[src/rtl/map_pkg.sv]
// Shared collision-map definitions: default grid dimensions, writer FSM encoding
// and the {row, column} address packing that the collision reader also uses.
package map_pkg;

  localparam int MAP_XW_DEF = 5;
  localparam int MAP_YW_DEF = 5;

  localparam logic [1:0] ST_IDLE = 2'd0;
  localparam logic [1:0] ST_FILL = 2'd1;
  localparam logic [1:0] ST_FIN  = 2'd2;

  // Row occupies the upper bits and column the lower xw bits; the caller keeps
  // the low (row width + xw) bits of the result.
  function automatic logic [31:0] pack_addr(input logic [15:0] row,
                                            input logic [15:0] col,
                                            input int          xw);
    return ({16'd0, row} << xw) | {16'd0, col};
  endfunction

endpackage

[src/rtl/map_rect_scan.sv]
// Column-fastest raster counter over an inclusive rectangle; bounds are
// captured on start, last flags the final (y1, x1) cell.
module map_rect_scan #(
  parameter int XW = 5,
  parameter int YW = 5
) (
  input  logic          sys_clk,
  input  logic          rst_n,
  input  logic          start,
  input  logic          step,
  input  logic [XW-1:0] x0,
  input  logic [XW-1:0] x1,
  input  logic [YW-1:0] y0,
  input  logic [YW-1:0] y1,
  output logic [XW-1:0] col,
  output logic [YW-1:0] row,
  output logic          last
);

  logic [XW-1:0] x0_q;
  logic [XW-1:0] x1_q;
  logic [YW-1:0] y1_q;

  // NOTE: reset is synchronous (sampled on the clock edge), so it sits inside the
  // clocked branch rather than in the sensitivity list.
  always_ff @(posedge sys_clk) begin
    if (!rst_n) begin
      x0_q <= '0;
      x1_q <= '0;
      y1_q <= '0;
      col  <= '0;
      row  <= '0;
    end else if (start) begin
      x0_q <= x0;
      x1_q <= x1;
      y1_q <= y1;
      col  <= x0;
      row  <= y0;
    end else if (step) begin
      if (col == x1_q) begin
        col <= x0_q;
        row <= row + 1'b1;
      end else begin
        col <= col + 1'b1;
      end
    end
  end

  // Termination is by comparison, never by overflow, so a bound of the maximum
  // index ends the scan cleanly.
  assign last = (col == x1_q) && (row == y1_q);

endmodule

[src/rtl/block_map_writer.sv]
// Collision-map rectangle filler: one write per cycle over an accepted rectangle.
// Optional macro BLOCK_MAP_WRITER_CLEAR_EN adds clr_req for a full-map clear to 0.
module block_map_writer
  import map_pkg::*;
#(
  parameter int MAP_XW = MAP_XW_DEF,
  parameter int MAP_YW = MAP_YW_DEF
) (
  input  logic                     sys_clk,
  input  logic                     rst_n,
  input  logic                     cmd_valid,
  output logic                     cmd_ready,
  input  logic [MAP_XW-1:0]        cmd_x0,
  input  logic [MAP_XW-1:0]        cmd_x1,
  input  logic [MAP_YW-1:0]        cmd_y0,
  input  logic [MAP_YW-1:0]        cmd_y1,
  input  logic                     cmd_val,
`ifdef BLOCK_MAP_WRITER_CLEAR_EN
  input  logic                     clr_req,
`endif
  output logic                     we,
  output logic [MAP_YW+MAP_XW-1:0] waddr,
  output logic                     wdata,
  output logic                     busy,
  output logic                     done,
  output logic                     err
);

  localparam int AW = MAP_YW + MAP_XW;

  logic [1:0]        state;
  logic              val_q;
  logic              err_q;
  logic              cmd_fire;
  logic              cmd_ok;
  logic              start;
  logic              start_val;
  logic              last;
  logic [MAP_XW-1:0] sx0, sx1, col;
  logic [MAP_YW-1:0] sy0, sy1, row;
  logic [31:0]       addr_full;
  logic              unused_addr_hi;

  assign cmd_fire = cmd_valid && cmd_ready;
  assign cmd_ok   = (cmd_x1 >= cmd_x0) && (cmd_y1 >= cmd_y0);

`ifdef BLOCK_MAP_WRITER_CLEAR_EN
  logic clr_fire;

  // A clear wins over a simultaneous command, which stays pending because
  // cmd_ready is withheld in that cycle.
  assign clr_fire  = (state == ST_IDLE) && clr_req;
  assign cmd_ready = rst_n && (state == ST_IDLE) && !clr_req;
  assign start     = clr_fire || (cmd_fire && cmd_ok);
  assign start_val = clr_fire ? 1'b0 : cmd_val;
  assign sx0       = clr_fire ? '0 : cmd_x0;
  assign sx1       = clr_fire ? '1 : cmd_x1;
  assign sy0       = clr_fire ? '0 : cmd_y0;
  assign sy1       = clr_fire ? '1 : cmd_y1;
`else
  assign cmd_ready = rst_n && (state == ST_IDLE);
  assign start     = cmd_fire && cmd_ok;
  assign start_val = cmd_val;
  assign sx0       = cmd_x0;
  assign sx1       = cmd_x1;
  assign sy0       = cmd_y0;
  assign sy1       = cmd_y1;
`endif

  map_rect_scan #(
    .XW (MAP_XW),
    .YW (MAP_YW)
  ) u_scan (
    .sys_clk (sys_clk),
    .rst_n   (rst_n),
    .start   (start),
    .step    ((state == ST_FILL) && !last),
    .x0      (sx0),
    .x1      (sx1),
    .y0      (sy0),
    .y1      (sy1),
    .col     (col),
    .row     (row),
    .last    (last)
  );

  // NOTE: all state updates use non-blocking assignments so every register sees
  // the pre-edge values of the others, independent of statement order.
  always_ff @(posedge sys_clk) begin
    if (!rst_n) begin
      state <= ST_IDLE;
      val_q <= 1'b0;
      err_q <= 1'b0;
    end else begin
      err_q <= cmd_fire && !cmd_ok;
      case (state)
        ST_IDLE: if (start) begin
          state <= ST_FILL;
          val_q <= start_val;
        end
        ST_FILL: if (last) state <= ST_FIN;
        ST_FIN:  state <= ST_IDLE;
        default: state <= ST_IDLE;
      endcase
    end
  end

  assign addr_full      = pack_addr(16'(row), 16'(col), MAP_XW);
  assign waddr          = addr_full[AW-1:0];
  assign unused_addr_hi = ^addr_full[31:AW];

  assign we    = (state == ST_FILL);
  assign wdata = we && val_q;
  assign busy  = (state != ST_IDLE);
  assign done  = (state == ST_FIN);
  assign err   = err_q;

endmodule
[config.mk]
export PLATFORM = ihp-sg13g2
export DESIGN_NAME = block_map_writer
export DESIGN_NICKNAME = d
export VERILOG_FILES = /design/src/rtl/map_pkg.sv /design/src/rtl/map_rect_scan.sv /design/src/rtl/block_map_writer.sv
export SDC_FILE = /design/constraint.sdc
export NUM_CORES = 1
export LEC_CHECK = 0
export ABC_AREA = 1
export BUFFER_PORTS_ARGS = -buffer_cell sg13g2_buf_2
export CAP_MARGIN = 5
export CORE_ASPECT_RATIO = 0.7
export CORE_UTILIZATION = 34
export DETAILED_ROUTE_END_ITERATION = 7
export REMOVE_ABC_BUFFERS = 1
export SKIP_CTS_REPAIR_TIMING = 1
export SLEW_MARGIN = 30
export SYNTH_ARGS = -nofsm -noshare
export SYNTH_HDL_FRONTEND = slang
export SYNTH_SLANG_ARGS = --single-unit
export TNS_END_PERCENT = 30
[constraint.sdc]
create_clock -name sys_clk -period 1.4 [get_ports sys_clk]
set_clock_uncertainty 0.15 [all_clocks]
set_input_delay 0.14 -clock sys_clk [delete_from_list [all_inputs] [get_ports sys_clk]]
set_output_delay 0.14 -clock sys_clk [all_outputs]
set_load 0.02 [all_outputs]
==> results.json, run 1 <==
{
  "max_cap_viol_count": 0,
  "die_area_um2": 17700,
  "yosys_warnings": 1,
  "drive_gt1_share_pct": 25.0,
  "fanout_violations": 0,
  "io_buffers": 39,
  "grt_pass1_vias": 1715,
  "path_class": "reg2reg",
  "wl_mm": 7.51,
  "dpl.cell_count": 318,
  "clk_latency_ns": 0.22,
  "crit_arrival_ns": 1.30,
  "slowest_delay_ns": 0.20,
  "die_h_um": 117,
  "ir_worst_vdd_uv": 5490,
  "cts_tree": "done",
  "cp_cell_sequence": "buf_1 > nand3_1 > nor2_1 > xnor2_1 > o21ai_1 > nand2_1 > nand2_1 > nor2_1 > nor2_1",
  "syn_avg_cell_area_um2": 14.2,
  "relSlewSlack_pct": 92.8,
  "gp_congestion": 0.489,
  "ioPinCount": 40,
  "numCtsBuffers": 9,
  "yosys.area.top_type_share_pct": 43.7,
  "drtIter0Drc": 59,
  "viasPerCell": 5.01,
  "synth.largest_area_cell": "dfrbpq_1",
  "reg2reg_setup_slack_ns": 0.06,
  "clkSinkCount": 29,
  "min_period_ns": 1.34,
  "nFillCells": 560,
  "endpoint_kind": "flip-flop",
  "dpl_cell_area_um2": 3920,
  "regArea_um2": 1430,
  "dpl.hpwl_mm": 5.67,
  "hold_class": "in2reg",
  "h-tree-depth": 3,
  "nNetsFinal": 379,
  "ys_seq_area_share_pct": 43.7,
  "post-route-period-util_pct": 96.0,
  "grt_max_degree": 9,
  "setup_tns_ns": 0,
  "mostFrequentLayoutCell": "buf_2",
  "cpMaxStageDelayCell": "nand3_1",
  "die_x_um": 152,
  "multiInputGateArea_um2": 1500,
  "synthToLayoutAreaGrowth_pct": 38.5,
  "syn_area_um2": 3250,
  "drc_errors": 0,
  "tap_cells": 0,
  "core_um2": 9220,
  "grt.total_usage_pct": 5.27,
  "detail-route-antenna-nets": 0,
  "ys_ff_latch": 29,
  "fin_util_pct": 48.8,
  "rsz0062_at_grt": "true",
  "vias": 1785,
  "setup_viol": 0,
  "ys.flop_type": "dfrbpq_1",
  "power_density_nw_per_um2": 453,
  "fin_area_um2": 4500,
  "root_buffer": "buf_4",
  "synth_cell_types": 29,
  "start_util_pct": 35.2,
  "crit_path_frequent_cell": "nor2_1",
  "fmax_mhz": 744,
  "startpoint_type": "flip-flop",
  "outcome": "finished, final reports clean",
  "worst-path-max-fanout": 5,
  "tightest_slew_ns": 0.179,
  "layout_common_cells": "buf_2 (44), nand2_1 (37), tiehi (29)",
  "p_leak_uw": 0.319,
  "synth_area_leaders": "dfrbpq_1 (44%), nand2_1 (8.5%), o21ai_1 (7.0%)",
  "crit_family": "simple AND/OR/NAND/NOR gates",
  "synth_cells": 229,
  "final_max_slew_viol_count": 0,
  "grt_pass1_wl_mm": 10.4,
  "finalPower_uw": 2040,
  "first_pass_iters": 4,
  "path_buf_inv": 1,
  "rows": 21,
  "overflow": 0,
  "fin_cells": 356,
  "cts.path.max_buffers": 2,
  "antennaDiodeCount": 0,
  "cp.required_ns": 1.35,
  "antenna_found_initial": 0,
  "routedWlPerCell_um": 21.1,
  "hold_violations": 0,
  "clkTransAtPathRegs_ns": 0.04
}
==> report_power, final <==
group	switching, uW	internal (uW)
logic	198	202
registers	14.7	1170
clock network	212	241
==> per-stage QoR <==
step                worst slack [ns]  hold slack [ns]
floorplan                     -0.431           0.0756
global placement              0.0231            0.136
detailed placement           -0.0193            0.140
CTS                          0.00365          -0.0727
global route                 -0.0345           0.0157
finish                        0.0558           0.0222
==> worst min-delay path, stage by stage <==
cell     delay (ns)
buf_2          0.08
o21ai_1        0.10
a21oi_1        0.04
==> Yosys cell counts, types with 2 or more instances <==
cell       n
nand2b_1   3
inv_2      5
a22oi_1    5
inv_1     20
o21ai_1   25
nor2_2     5
nor2_1    26
nand3_1    6
dfrbpq_1  29
nand2_1   38
buf_2      2
a21oi_1   20
inv_4      2
xnor2_1   10
xor2_1     6
nor2b_1    8
buf_1      2
nand2_2    4
buf_8      3
==> layout make-up <==
| class | instances | area share, % |
|---|---|---|
| clock buffers | 9 | 2.90 |
| clock inverters | 3 | 0.363 |
| inverters | 28 | 4.19 |
| multi-input cells | 163 | 33.4 |
| flip-flops and latches | 29 | 31.7 |
| tie cells | 29 | 4.68 |
| repair buffers | 95 | 22.8 |
==> sequential cells by signal, indices dropped and copies added (netlist names) <==
name,flops
err,1
state,2
u_scan.col,5
u_scan.row,5
u_scan.x0_q,5
u_scan.x1_q,5
u_scan.y1_q,5
val_q,1
==> cell families (layout without fill, tap and decap cells) <==
kind of cell / count (synthesis) / count (layout) / share of synthesized area [%]
simple gates: 96 / 96 / 24.0
compound gates: 51 / 51 / 14.7
buf+inv: 36 / 135 / 10.3
flops: 29 / 29 / 43.7
xor+xnor: 16 / 16 / 7.15
other cells: 1 / 29 / 0.223
==> metal layers <==
layer,share of wire [%],track usage [%],routed length (um),up-vias
Metal3,47,9.70,3550,43
Metal1,-,-,-,972
Metal2,50,11.6,3730,768
Metal4,2.7,0,201,2
Metal5,0.39,0,29,-
==> final timing paths <==
kind	cells past startpoint	start	endpoint
setup / recovery	9	u_scan.col[1]	u_scan.col[4]
hold / removal	3	cmd_x1[1]	u_scan.x1_q[1]
hold reg to reg	2	u_scan.y1_q[4]	u_scan.y1_q[4]
setup reg to reg	9	u_scan.col[1]	u_scan.col[4]
(Power assumes the default switching activity.)
==> run 2: changes to the inputs <==
CORE_MARGIN = 24   (was unset)
CTS_BUF_LIST = sg13g2_buf_2   (was unset)
TNS_END_PERCENT = unset   (was 30)
==> results.json, run 2 (synthesis gave the netlist of run 1 again) <==
{
  "hold_ws_ns": -0.0515,
  "first_pass_iters": 4,
  "layout_common_cells": "buf_2 (52), nand2_1 (38), tiehi (29)",
  "ir_worst_vdd_uv": 5130,
  "max_cap_viol_count": 0,
  "rows": 20,
  "mostFrequentLayoutCell": "buf_2",
  "power.internal_uw": 1460,
  "io_buffers": 39,
  "clkSinkCount": 29,
  "p_comb_share_pct": 18.7,
  "core_um2": 8820,
  "tightest_slew_ns": 0.186,
  "grt_pass1_wl_mm": 11.4,
  "grt_pass1_vias": 1840,
  "reg2reg_setup_slack_ns": 0.06,
  "startpoint_type": "flip-flop",
  "setup_viol": 0,
  "endpoint_kind": "flip-flop",
  "die_area_um2": 21400,
  "cp.required_ns": 1.39,
  "antennaDiodeCount": 0,
  "die_h_um": 130,
  "wl_mm": 7.62,
  "routedWlPerCell_um": 21.8,
  "antenna_found_initial": 0,
  "post-route-period-util_pct": 95.6,
  "relSlewSlack_pct": 92.6,
  "die_x_um": 165,
  "violations": "hold timing",
  "seqPwrFrac_pct": 63.0,
  "numCtsBuffers": 9,
  "grt.total_usage_pct": 4.83,
  "fin_cells": 350,
  "p_switching_uw": 413,
  "outcome": "finished, violations left",
  "root_buffer": "buf_2",
  "p_leak_uw": 0.295,
  "clkPwrFrac_pct": 18.3,
  "rsz0062_at_grt": "true",
  "crit_arrival_ns": 1.32,
  "drtIter0Drc": 63,
  "nNetsFinal": 373,
  "finalPower_uw": 1880,
  "ioPinCount": 40,
  "hold_violations": 7,
  "start_util_pct": 36.9,
  "gp_congestion": 0.500,
  "dpl.cell_count": 317,
  "switching_share_pct": 22.0,
  "dpl.hpwl_mm": 6.03,
  "power_density_nw_per_um2": 431,
  "fanout_violations": 0,
  "grt_max_degree": 9,
  "vias": 1755,
  "fmax_mhz": 747,
  "cts_tree": "done",
  "synthToLayoutAreaGrowth_pct": 33.9,
  "tap_cells": 0,
  "path_class": "reg2reg",
  "hold_class": "in2reg",
  "viasPerCell": 5.01,
  "final_max_slew_viol_count": 0,
  "cts.path.max_buffers": 2,
  "overflow": 0,
  "drive_gt1_share_pct": 22.9,
  "clkTransAtPathRegs_ns": 0.05,
  "clk_latency_ns": 0.25,
  "h-tree-depth": 3,
  "detail-route-antenna-nets": 0,
  "drc_errors": 0,
  "min_period_ns": 1.34,
  "worst-path-max-fanout": 4
}
## run 2: per-stage QoR
| step | setup TNS, ns | instance area, um^2 | utilization [%] | worst slack, ns |
|---|---|---|---|---|
| 2_1_floorplan | -10.57 | 3300 | - | -0.431 |
| 3_3_place_gp | 0 | 3920 | 44.4 | 0.0462 |
| 3_5_place_dp | 0 | 3920 | 44.4 | 0.0318 |
| 4_1_cts | 0 | 4020 | 45.6 | 0.0593 |
| 5_1_grt | -0.300 | 4350 | 49.3 | -0.0692 |
| 6_report | 0 | 4350 | 49.3 | 0.0619 |
## run 2: layer usage
| layer | GRT usage, % | wire, um |
|---|---|---|
| Metal3 | 9.04 | 3800 |
| Metal4 | 0 | 43 |
| Metal5 | 0 | 1 |
| Metal2 | 10.3 | 3770 |
## run 2: critical path: stages (launching register included)
cell and delay, ns:
dfrbpq_2 0.19, xor2_1 0.11, nor2_2 0.08, nand4_1 0.15
buf_2 0.13, nor2_2 0.05, nor2_2 0.06, buf_4 0.09
nand2_1 0.04, nand2_1 0.07, nor2_2 0.08, nor2_2 0.03
## run 2: cell type report
class | count | area [um^2]
repair buffers | 89 | 934
flip-flops and latches | 29 | 1420
multi-input cells | 163 | 1500
clock buffers | 9 | 81.6
tie cells | 29 | 210
fillers | 565 | 4470
clock inverters | 3 | 16.3
inverters | 28 | 185
## run 2: worst paths after layout
check / from / endpoint / cells past startpoint
min reg2reg: val_q / val_q / 2
max: u_scan.row[2] / u_scan.col[1] / 11
min: rst_n / u_scan.row[2] / 3
max reg2reg: u_scan.row[2] / u_scan.col[1] / 11
## run 2: power groups by stage
| stage | clock [uW] | combinational (uW) | sequential, uW |
|---|---|---|---|
| final | 344 | 351 | 1180 |
| after global routing | 390 | 389 | 1180 |
| after CTS | 347 | 309 | 1180 |
| after detailed placement | 0 | 308 | 1200 |
| after global placement | 0 | 302 | 1200 |
| after floorplan | 0 | 152 | 1210 |
